$ cat config.mk
export PLATFORM = asap7
export DESIGN_NAME = avaliador_jogada
export DESIGN_NICKNAME = d
export VERILOG_FILES = /design/src/rtl/avaliador_jogada.sv
export SDC_FILE = /design/constraint.sdc
export NUM_CORES = 1
export LEC_CHECK = 0
export BUFFER_PORTS_ARGS = -buffer_cell BUFx2_ASAP7_75t_R
export CORE_MARGIN = 1
export CORE_UTILIZATION = 60
export CORNER = WC
export CTS_BUF_LIST = BUFx16f_ASAP7_75t_R
export CTS_CLUSTER_DIAMETER = 30
export DETAILED_ROUTE_END_ITERATION = 6
export PLACE_DENSITY = 0.84
export SLEW_MARGIN = 15
export SYNTH_ARGS = -nofsm -noshare
export SYNTH_HDL_FRONTEND = slang
export SYNTH_SLANG_ARGS = --single-unit
$ cat constraint.sdc
# times in ps, capacitances in fF
create_clock -name clock -period 870 [get_ports clock]
set_input_delay 174 -clock clock [delete_from_list [all_inputs] [get_ports clock]]
set_output_delay 174 -clock clock [all_outputs]
set_load 2 [all_outputs]
$ cat src/rtl/avaliador_jogada.sv
// avaliador_jogada: grades one expected note (pitch + duration) against the
// encoded keyboard and keeps a score (errors, current and best streak).
module avaliador_jogada #(
  parameter int NOTA_W        = 4,
  parameter int TEMPO_W       = 4,
  parameter int TOL           = 1,
  parameter int TIMEOUT_TICKS = 8,
  parameter int ERRO_W        = 3,
  parameter int MAX_ERROS     = 3,
  parameter int SEQ_W         = 5
) (
  input  logic                clock,
  input  logic                reset,
  input  logic                inicia,
  input  logic [NOTA_W-1:0]   nota_esperada,
  input  logic [TEMPO_W-1:0]  tempo_esperado,
  input  logic                tick,
  input  logic [NOTA_W-1:0]   nota_tocada,
  input  logic                zera_placar,
  output logic                ocupado,
  output logic                pronto,
  output logic                acerto,
  output logic                erro_nota,
  output logic                erro_tempo,
  output logic                timeout,
  output logic [ERRO_W-1:0]   erros,
  output logic [SEQ_W-1:0]    sequencia,
  output logic [SEQ_W-1:0]    max_sequencia,
  output logic                perdeu
);

  // Counter must hold both the timeout limit and the longest gradable hold.
  localparam int TEMPO_LIM = (1 << TEMPO_W) - 1 + TOL;
  localparam int CNT_MAX   = (TIMEOUT_TICKS > TEMPO_LIM) ? TIMEOUT_TICKS : TEMPO_LIM;
  localparam int CW        = $clog2(CNT_MAX + 1);
  localparam int CX        = CW + 1;
  localparam int EX        = ERRO_W + 1;

  localparam logic [CX-1:0] TOL_X       = CX'(TOL);
  localparam logic [CX-1:0] TIMEOUT_X   = CX'(TIMEOUT_TICKS);
  localparam logic [EX-1:0] MAX_ERROS_X = EX'(MAX_ERROS);

  typedef enum logic [1:0] {
    OCIOSO,
    ESPERA,
    SEGURA,
    RESULTADO
  } estado_t;

  estado_t             estado_q, estado_d;
  logic [NOTA_W-1:0]   nota_prev_q;
  logic [NOTA_W-1:0]   nota_esp_q, nota_esp_d;
  logic [TEMPO_W-1:0]  tempo_esp_q, tempo_esp_d;
  logic [CW-1:0]       cnt_q, cnt_d;
  logic                acerto_q, acerto_d;
  logic                erro_nota_q, erro_nota_d;
  logic                erro_tempo_q, erro_tempo_d;
  logic                timeout_q, timeout_d;
  logic [ERRO_W-1:0]   erros_q, erros_d;
  logic [SEQ_W-1:0]    seq_q, seq_d;
  logic [SEQ_W-1:0]    max_q, max_d;

  logic                press;
  logic                soltou;
  logic                ev_acerto;
  logic                ev_erro;
  logic [CW-1:0]       cnt_sat;
  logic [CX-1:0]       cnt_x;
  logic [CX-1:0]       cnt_inc_x;
  logic [CX-1:0]       cnt_sat_x;
  logic [CX-1:0]       tempo_x;
  logic [CX-1:0]       limite_x;
  logic [CX-1:0]       desvio_x;
  logic                dentro_tol;
  logic [SEQ_W-1:0]    seq_inc;

  // A press is a rising edge of "any key down"; a key held across inicia is not one.
  assign press  = (nota_tocada != '0) && (nota_prev_q == '0);
  assign soltou = (nota_tocada != nota_esp_q);

  // All duration arithmetic is done one bit wider than the counter so nothing wraps.
  assign cnt_x      = {1'b0, cnt_q};
  assign cnt_inc_x  = cnt_x + CX'(1);
  assign cnt_sat    = (cnt_q == '1) ? cnt_q : cnt_q + CW'(1);
  assign cnt_sat_x  = {1'b0, cnt_sat};
  assign tempo_x    = CX'(tempo_esp_q);
  assign limite_x   = tempo_x + TOL_X;
  assign desvio_x   = (cnt_x >= tempo_x) ? (cnt_x - tempo_x) : (tempo_x - cnt_x);
  assign dentro_tol = (desvio_x <= TOL_X);

  // State, latched expectations, hold counter and result flags.
  always_ff @(posedge clock) begin
    if (reset) begin
      estado_q     <= OCIOSO;
      nota_prev_q  <= '0;
      nota_esp_q   <= '0;
      tempo_esp_q  <= '0;
      cnt_q        <= '0;
      acerto_q     <= 1'b0;
      erro_nota_q  <= 1'b0;
      erro_tempo_q <= 1'b0;
      timeout_q    <= 1'b0;
    end else begin
      estado_q     <= estado_d;
      nota_prev_q  <= nota_tocada;
      nota_esp_q   <= nota_esp_d;
      tempo_esp_q  <= tempo_esp_d;
      cnt_q        <= cnt_d;
      acerto_q     <= acerto_d;
      erro_nota_q  <= erro_nota_d;
      erro_tempo_q <= erro_tempo_d;
      timeout_q    <= timeout_d;
    end
  end

  // Next state and grading decision; ev_* mark the edge at which a result is produced.
  always_comb begin
    estado_d     = estado_q;
    nota_esp_d   = nota_esp_q;
    tempo_esp_d  = tempo_esp_q;
    cnt_d        = cnt_q;
    acerto_d     = acerto_q;
    erro_nota_d  = erro_nota_q;
    erro_tempo_d = erro_tempo_q;
    timeout_d    = timeout_q;
    ev_acerto    = 1'b0;
    ev_erro      = 1'b0;

    case (estado_q)
      OCIOSO: begin
        if (inicia) begin
          nota_esp_d   = nota_esperada;
          tempo_esp_d  = tempo_esperado;
          cnt_d        = '0;
          acerto_d     = 1'b0;
          erro_nota_d  = 1'b0;
          erro_tempo_d = 1'b0;
          timeout_d    = 1'b0;
          estado_d     = ESPERA;
        end
      end

      ESPERA: begin
        // A press outranks a timeout tick arriving in the same cycle.
        if (press) begin
          if (nota_tocada == nota_esp_q) begin
            cnt_d    = '0;
            estado_d = SEGURA;
          end else begin
            erro_nota_d = 1'b1;
            ev_erro     = 1'b1;
            estado_d    = RESULTADO;
          end
        end else if (tick) begin
          if (cnt_inc_x >= TIMEOUT_X) begin
            timeout_d = 1'b1;
            ev_erro   = 1'b1;
            estado_d  = RESULTADO;
          end else begin
            cnt_d = cnt_inc_x[CW-1:0];
          end
        end
      end

      SEGURA: begin
        // Release is graded on the count before any tick of the same cycle.
        if (soltou) begin
          if (dentro_tol) begin
            acerto_d  = 1'b1;
            ev_acerto = 1'b1;
          end else begin
            erro_tempo_d = 1'b1;
            ev_erro      = 1'b1;
          end
          estado_d = RESULTADO;
        end else if (tick) begin
          if (cnt_sat_x > limite_x) begin
            erro_tempo_d = 1'b1;
            ev_erro      = 1'b1;
            estado_d     = RESULTADO;
          end else begin
            cnt_d = cnt_sat;
          end
        end
      end

      RESULTADO: begin
        estado_d = OCIOSO;
      end

      default: begin
        estado_d = OCIOSO;
      end
    endcase
  end

  // Score registers.
  always_ff @(posedge clock) begin
    if (reset) begin
      erros_q <= '0;
      seq_q   <= '0;
      max_q   <= '0;
    end else begin
      erros_q <= erros_d;
      seq_q   <= seq_d;
      max_q   <= max_d;
    end
  end

  // Score update on a result; a clear request wins over a simultaneous result.
  always_comb begin
    erros_d = erros_q;
    seq_d   = seq_q;
    max_d   = max_q;
    seq_inc = (seq_q == '1) ? seq_q : seq_q + SEQ_W'(1);

    if (zera_placar) begin
      erros_d = '0;
      seq_d   = '0;
      max_d   = '0;
    end else if (ev_acerto) begin
      seq_d = seq_inc;
      if (seq_inc > max_q) begin
        max_d = seq_inc;
      end
    end else if (ev_erro) begin
      if (erros_q != '1) begin
        erros_d = erros_q + ERRO_W'(1);
      end
      seq_d = '0;
    end
  end

  assign ocupado       = (estado_q != OCIOSO);
  assign pronto        = (estado_q == RESULTADO);
  assign acerto        = acerto_q;
  assign erro_nota     = erro_nota_q;
  assign erro_tempo    = erro_tempo_q;
  assign timeout       = timeout_q;
  assign erros         = erros_q;
  assign sequencia     = seq_q;
  assign max_sequencia = max_q;
  assign perdeu        = ({1'b0, erros_q} >= MAX_ERROS_X);

endmodule

==> key figures, run 1 <==
Floorplan
  • Die span in x: around 9.9 um
  • Num ports: 37
  • Area of the core: 59.19 sq um
  • Die area: 98.11 sq um
  • Initial Utilization: a little under two thirds
  • FP Rows: 28
  • Die Ht: about 9.9 um

GRT
  • First-pass GRT wire length: just over 1000 um
  • Global route overflow: 0
  • Vias in the first global route: around 2300
  • Largest net degree at the start of global routing: 22
  • Total GRT Usage: slightly below 8%

Yosys
  • Largest family of logic cells by synthesized area: compound AO/OA/AOI/OAI gates
  • Post-Synthesis Net Count: roughly 320
  • Post-synth ARST share: 0%
  • Synth cell types: just under 50
  • Prevailing post-synth register cell: DFFHQNx1
  • Area share of the largest cell type after synthesis: between 20 and 30%
  • Most common cell in the netlist: DFFHQNx1
  • Xor and xnor fraction of the mapped netlist area: roughly 4.8%
  • Synthesized-area fraction occupied by adder cells: between 1 and 1.5%
  • Synth warnings: 1
  • Synthesized flop and latch total: 36
  • Post-synthesis simple-gate area fraction: 23.21%
  • Area leader, netlist: DFFHQNx1
  • Synth Cell Area: approximately 38 sq um
  • Area contributors post-synth: DFFHQNx1 28%, OA211x2 7.5%, NAND2x1 4.9%
  • Seq/Total Area, Yosys: around 28%
  • Compound-gate portion of the synthesized area: between 20% and 30%
  • Synth Instances: 300
  • Synth top cells by count: 36 x DFFHQNx1, 32 x INVx1, 24 x OA211x2
  • Syn avg cell area: ~0.13 sq um

Routing
  • Vias: 2573
  • Wire length on M3: roughly 310 um
  • 1st-iter DRT viols: between 50 and 60
  • Number of nets with antenna violations after routing: 0
  • DRC viols: 0
  • Final WL: 618 um
  • 1st-pass router iterations: 3
  • Wire length on M2: ~240 um
  • DR WL M4: 56 um
  • Drt wl/cell: 1.689 um
  • Highest layer used for signal routing: M5
  • Drt via density: about 7

Clock network
  • Postcts setup bufs: 0
  • Clk buf depth: 2
  • TritonCTS clock tree: built
  • Max H-tree Level: 2
  • Worst-path clk slew: roughly 14 ps
  • Clk root buf: BUFx16f
  • Total CTS buffers: 5
  • Worst skew pair latency: approximately 55 ps
  • CTS Sinks: 36
  • Cts repair resizes: 0
  • Post-CTS Hold Fix Bufs: 0

STA
  • Fin Clk Skew: ~3.3 ps
  • F_max: about 1600 MHz
  • Final setup TNS: 0 ps
  • Final min period: around 630 ps
  • Count of final setup violators: 0
  • Final Max Slew Viols: 0
  • Max-Slew Margin vs Limit: between 40 and 50%
  • Final Cycle Share: a little under three quarters
  • RSZ-0062 raised after global routing: false
  • Final hold vios: 0
  • Worst slew pin tran: between 150 and 200 ps

Power and ir drop
  • Sw Share: approximately 29%
  • NetSw: 0.00003853 W
  • Lkg Pwr: roughly 530 nW
  • Comb pwr share: between 20% and 30%
  • PD cells: approximately 3300 nW/um^2
  • Sequential share of power: around 36%
  • Clock power share: between 30% and 40%
  • Worst ir drop on vdd: 1.098 mV
  • Final Total Pwr: 0.0001326 W
  • Cell internal pwr: 0.00009349 W

Finish
  • N_diodes: 0
  • Layout cell share with drive strength beyond 1: between 40 and 50%
  • Area grow syn2layout: 6.920%
  • Nets: 326

Critical path
  • WP data required: just over 900 ps
  • Arrival time at the worst endpoint: around 670 ps
  • Crit. End Element: flop
  • Setup CP Type: flop to flop
  • Startpoint Class: flop
  • CP max FO: 13

Min path
  • Hold WC Path Type: flop to flop

Placement
  • PortBufs: 36
  • Final HPWL DP: between 400 and 500 um
  • GPL Wtd Cong: between 0.5 and 0.6

Run status
  • Status: complete, no violations

Run
  • Maxcap violations: 0
[layer usage]
metal | GRT usage (%) | vias up
M6 | 0 | 0
M7 | 0 | -
M4 | 3.514 | 20
M1 | - | 1048
M5 | 2.283 | 0
M2 | 16.77 | 1378
M3 | 15.46 | 127
[sequential cells by signal, summed over array words and instances, names as in the netlist]
| name | flops |
|---|---|
| acerto | 1 |
| cnt_q | 5 |
| erro_nota | 1 |
| erro_tempo | 1 |
| erros | 3 |
| estado_q | 2 |
| max_sequencia | 5 |
| nota_esp_q | 4 |
| nota_prev_q | 4 |
| sequencia | 5 |
| tempo_esp_q | 4 |
| timeout | 1 |
[critical path: stages, from the launching register on]
cell	delay (ps)
DFFHQNx1	139
INVx1	63
AOI22x1	49
OAI21x1	34
OA211x2	57
OR3x1	51
OR4x2	111
OR3x1	57
OA211x2	53
[final timing paths]
path                               start          endpoint  slack, ps  cells after the start
worst max register to register  cnt_q[2]  max_sequencia[0]        245                      8
worst min-delay path            erros[2]          erros[2]         80                      1
worst min register to register  erros[2]          erros[2]         80                      1
worst max-delay path            cnt_q[2]  max_sequencia[0]        245                      8
[metrics by stage]
step,std cells,hold slack [ps],utilization [%],cell area [sq um],worst slack (ps)
2_1_floorplan,300,75.69,-,37.50,269.9
3_3_place_gp,358,78.25,64.63,38.26,240.8
3_5_place_dp,358,79.35,64.63,38.26,236.6
4_1_cts,366,79.65,67.73,40.10,250.1
5_1_grt,366,84.60,67.73,40.10,229.1
6_report,366,79.61,67.73,40.10,244.8
[cell families (layout without fill, tap and decap cells)]
family                   after synthesis  after routing
adder cells (fa/ha/maj)                3              3
AND/OR/NAND/NOR                       94             94
buffers and inverters                 70             80
AO/OA/AOI/OAI                         86             86
XOR/XNOR                              11             11
flip-flops                            36             36
[cells in the final DEF (no fill, tap or decap), types with 2 or more instances in the layout]
cell,n
XNOR2x2,8
NOR2x1,11
OR4x1,2
MAJx2,3
NAND3x1,2
OAI22x1,4
OA211x2,24
AO31x2,2
AO21x2,3
NAND2x1,21
INVx4,2
AND3x1,8
AND2x2,18
AO211x2,3
OR3x1,15
BUFx16f,5
BUFx2,36
INVx1,32
AND4x1,5
AOI211x1,5
AO221x1,3
XNOR2x1,2
DFFHQNx1,36
OA21x2,8
AO21x1,17
AO22x1,2
INVx2,3
AOI21x1,6
AND5x1,3
OR2x2,5
OAI21x1,2
[power by group through the flow]
stage | Combinational, W | Clock (W) | Sequential [W]
after global placement | 0.0000356 | 0 | 0.0000485
after detailed placement | 0.0000357 | 0 | 0.0000485
after global routing | 0.0000376 | 0.0000503 | 0.0000479
after floorplan | 0.0000376 | 0 | 0.0000458
final | 0.0000361 | 0.0000488 | 0.0000476
after CTS | 0.0000360 | 0.0000491 | 0.0000476
[final cells by class]
| type | instances | area (sq um) |
|---|---|---|
| multi-input combinational | 194 | 21.77 |
| fill | 316 | 19.10 |
| sequential | 36 | 10.50 |
| inverter | 36 | 1.735 |
| tap | 56 | 1.633 |
| clock inverter | 3 | 0.2333 |
| clock buffer | 5 | 1.604 |
| timing repair buffer | 36 | 2.624 |
(Power assumes the default switching activity.)
==> run 2: changes to the inputs <==
--- a/config.mk
+++ b/config.mk
@@ -7,12 +7,12 @@
 export LEC_CHECK = 0
 export BUFFER_PORTS_ARGS = -buffer_cell BUFx2_ASAP7_75t_R
 export CORE_MARGIN = 1
-export CORE_UTILIZATION = 60
+export CORE_UTILIZATION = 53
 export CORNER = WC
 export CTS_BUF_LIST = BUFx16f_ASAP7_75t_R
 export CTS_CLUSTER_DIAMETER = 30
 export DETAILED_ROUTE_END_ITERATION = 6
-export PLACE_DENSITY = 0.84
+export PLACE_DENSITY = 0.78
 export SLEW_MARGIN = 15
 export SYNTH_ARGS = -nofsm -noshare
 export SYNTH_HDL_FRONTEND = slang
==> constraint.sdc (replaced) <==
# times in ps, capacitances in fF
create_clock -name clock -period 566 [get_ports clock]
set_input_delay 113.2 -clock clock [delete_from_list [all_inputs] [get_ports clock]]
set_output_delay 113.2 -clock clock [all_outputs]
set_load 2 [all_outputs]
==> run 2 against run 1 <==
Effect of this change: global-route usage decreased by 0.17 points; critical path depth increased by 1; clock-buffer cell count unchanged; core utilization decreased by 5.5 points; critical endpoint is now erro_tempo.
==> key figures, run 2 (synthesis results as in run 1) <==
Run status
  • Status: complete, no violations (unchanged)

Power and ir drop
  • Sequential share of power: 34.2% (was 35.9%)
  • PD cells: 4889 nW/um^2 (was 3306 nW/um^2)
  • Clock power share: 34.9% (was 36.8%)
  • Comb pwr share: 30.9% (was 27.3%)
  • Worst ir drop on vdd: 2.030 mV (was 1.098 mV)
  • NetSw: 0.00005871 W (was 0.00003853 W)
  • Sw Share: 28.48% (was 29.07%)
  • Cell internal pwr: 0.0001469 W (was 0.00009349 W)
  • Lkg Pwr: 568.0 nW (was 527.2 nW)

STA
  • Final min period: 550.1 ps (was 625.2 ps)
  • Max-Slew Margin vs Limit: 41.37% (was 42.91%)
  • Fin Clk Skew: 2.789 ps (was 3.315 ps)
  • Worst slew pin tran: 187.6 ps (was 182.7 ps)
  • Final setup TNS: 0 ps (unchanged)
  • RSZ-0062 raised after global routing: false (unchanged)
  • Final hold vios: 0 (unchanged)
  • F_max: 1818 MHz (was 1600 MHz)
  • Final Max Slew Viols: 0 (unchanged)
  • Final Cycle Share: 97.20% (was 71.86%)
  • Count of final setup violators: 0 (unchanged)

Clock network
  • TritonCTS clock tree: built (unchanged)
  • CTS Sinks: 36 (unchanged)
  • Clk root buf: BUFx16f (unchanged)
  • Total CTS buffers: 5 (unchanged)
  • Clk buf depth: 2 (unchanged)
  • Worst skew pair latency: 55 ps (about the same)
  • Postcts setup bufs: 0 (unchanged)
  • Worst-path clk slew: 14 ps (about the same)
  • Max H-tree Level: 2 (unchanged)
  • Cts repair resizes: 0 (unchanged)
  • Post-CTS Hold Fix Bufs: 0 (unchanged)

Critical path
  • CP max FO: 9 (was 13)
  • CP startpoint: tempo_esp_q[0] (was cnt_q[2])
  • WP data required: 612 ps (was 917 ps)
  • Cell family with most CP delay: simple AND/OR/NAND/NOR gates (unchanged)
  • Crit. End Element: flop (unchanged)
  • Arrival time at the worst endpoint: 596 ps (was 672 ps)
  • Worst r2r src: tempo_esp_q[0] (was cnt_q[2])
  • Crit path cell chain: BUFx2 -> AO22x1 -> AND4x1 -> OR3x1 -> AO221x1 -> OR4x2 -> BUFx6f -> AND3x1 -> OA211x2 (was INVx1 -> AOI22x1 -> OAI21x1 -> OA211x2 -> OR3x1 -> OR4x2 -> OR3x1 -> OA211x2)
  • Largest stage delay on the critical path: 101 ps (was 139 ps)
  • Crit-path slowest cell: DFFHQNx1 (unchanged)
  • Buf/Inv on CP: 2 (was 1)
  • Setup CP Type: flop to flop (unchanged)
  • Startpoint Class: flop (unchanged)

GRT
  • Largest net degree at the start of global routing: 22 (unchanged)
  • Total GRT Usage: 7.630% (was 7.797%)
  • Global route overflow: 0 (unchanged)
  • First-pass GRT wire length: 1099 um (was 1023 um)
  • Vias in the first global route: 2522 (was 2334)

Placement
  • Placed cell count: 385 (was 358)
  • PortBufs: 36 (unchanged)
  • GPL Wtd Cong: 0.5432 (was 0.5508)
  • Final HPWL DP: 510.3 um (was 460.2 um)

Run
  • Maxcap violations: 0 (unchanged)

Floorplan
  • Initial Utilization: 55.31% (was 63.35%)
  • Die Ht: 10.41 um (was 9.905 um)
  • Die span in x: 10.41 um (was 9.905 um)
  • FP Rows: 30 (was 28)
  • Num ports: 37 (unchanged)
  • Area of the core: 67.80 sq um (was 59.19 sq um)
  • Die area: 108.4 sq um (was 98.11 sq um)

Finish
  • Most frequent cells in the layout: 56 x BUFx2, 35 x DFFHQNx1, 33 x INVx1 (was 36 x DFFHQNx1, 36 x BUFx2, 32 x INVx1)
  • Layout cell share with drive strength beyond 1: 46.41% (was 42.26%)
  • Area grow syn2layout: 12.44% (was 6.920%)
  • Filler cells: 340 (was 316)
  • N_diodes: 0 (unchanged)
  • Commonest non-fill, non-tap cell in the layout: BUFx2
  • Nets: 351 (was 326)
  • Final cell count without fillers: 394 (was 366)

Routing
  • Drt via density: 6.822 (was 7.030)
  • 1st-iter DRT viols: 56 (was 57)
  • Final WL: 653 um (was 618 um)
  • Vias: 2688 (was 2573)
  • Number of nets with antenna violations after routing: 0 (unchanged)
  • 1st-pass router iterations: 4 (was 3)
  • DRC viols: 0 (unchanged)
  • Drt wl/cell: 1.657 um (was 1.689 um)

Min path
  • HP Start: erros[2] (unchanged)
  • Hold WC Path Type: flop to flop (unchanged)
==> run 2: final timing paths <==
| path | slack [ps] | cells past startpoint | to |
|---|---|---|---|
| setup / recovery | 16 | 9 | erro_tempo |
| hold / removal | 78 | 1 | erros[2] |
| setup reg to reg | 16 | 9 | erro_tempo |
| hold reg to reg | 78 | 1 | erros[2] |
==> run 2: per-stage QoR <==
step	area, sq um	util, %	setup WS, ps	hold WS [ps]	power (W)
2_1_floorplan	37.51	-	10.81	75.69	0.0001281
3_3_place_gp	40.23	59.33	13.43	77.29	0.0001341
3_5_place_dp	40.23	59.33	11.99	78.85	0.0001344
4_1_cts	41.93	61.85	10.86	79.13	0.0002058
5_1_grt	42.17	62.19	1.630	81.97	0.0002115
6_report	42.17	62.19	15.87	78.30	0.0002062
==> run 2: routing by layer <==
| metal | up-vias | global-route usage, % | routed length, um |
|---|---|---|---|
| M1 | 1095 | - | - |
| M2 | 1436 | 15.85 | 241 |
| M3 | 132 | 15.43 | 331 |
| M4 | 25 | 3.067 | 56 |
| M5 | 0 | 2.844 | 24 |
| M6 | 0 | 0 | 0 |
| M7 | - | 0 | 0 |
==> run 2: cell type report <==
| cell class | instances | area, sq um | share of cell area (%) |
|---|---|---|---|
| multi-input cells | 194 | 21.77 | 51.63 |
| flip-flops and latches | 36 | 10.51 | 24.93 |
| repair buffers | 61 | 4.695 | 11.13 |
| well taps | 60 | 1.750 | 4.149 |
| inverters | 36 | 1.735 | 4.115 |
| clock buffers | 5 | 1.604 | 3.804 |
| clock inverters | 2 | 0.1021 | 0.2420 |
==> run 2: worst register-to-register path, stage by stage (launching register included) <==
cell and delay [ps]:
DFFHQNx1 101, BUFx2 50, AO22x1 48, AND4x1 31
OR3x1 43, AO221x1 52, OR4x2 98, BUFx6f 45
AND3x1 25, OA211x2 47
==> run 2: power groups by stage <==
stage	Sequential (W)	Clock, W	Combinational [W]
floorplan	0.0000705	0	0.0000576
global placement	0.0000719	0	0.0000622
detailed placement	0.0000720	0	0.0000624
CTS	0.0000707	0.0000724	0.0000627
global route	0.0000708	0.0000740	0.0000668
finish	0.0000705	0.0000720	0.0000636
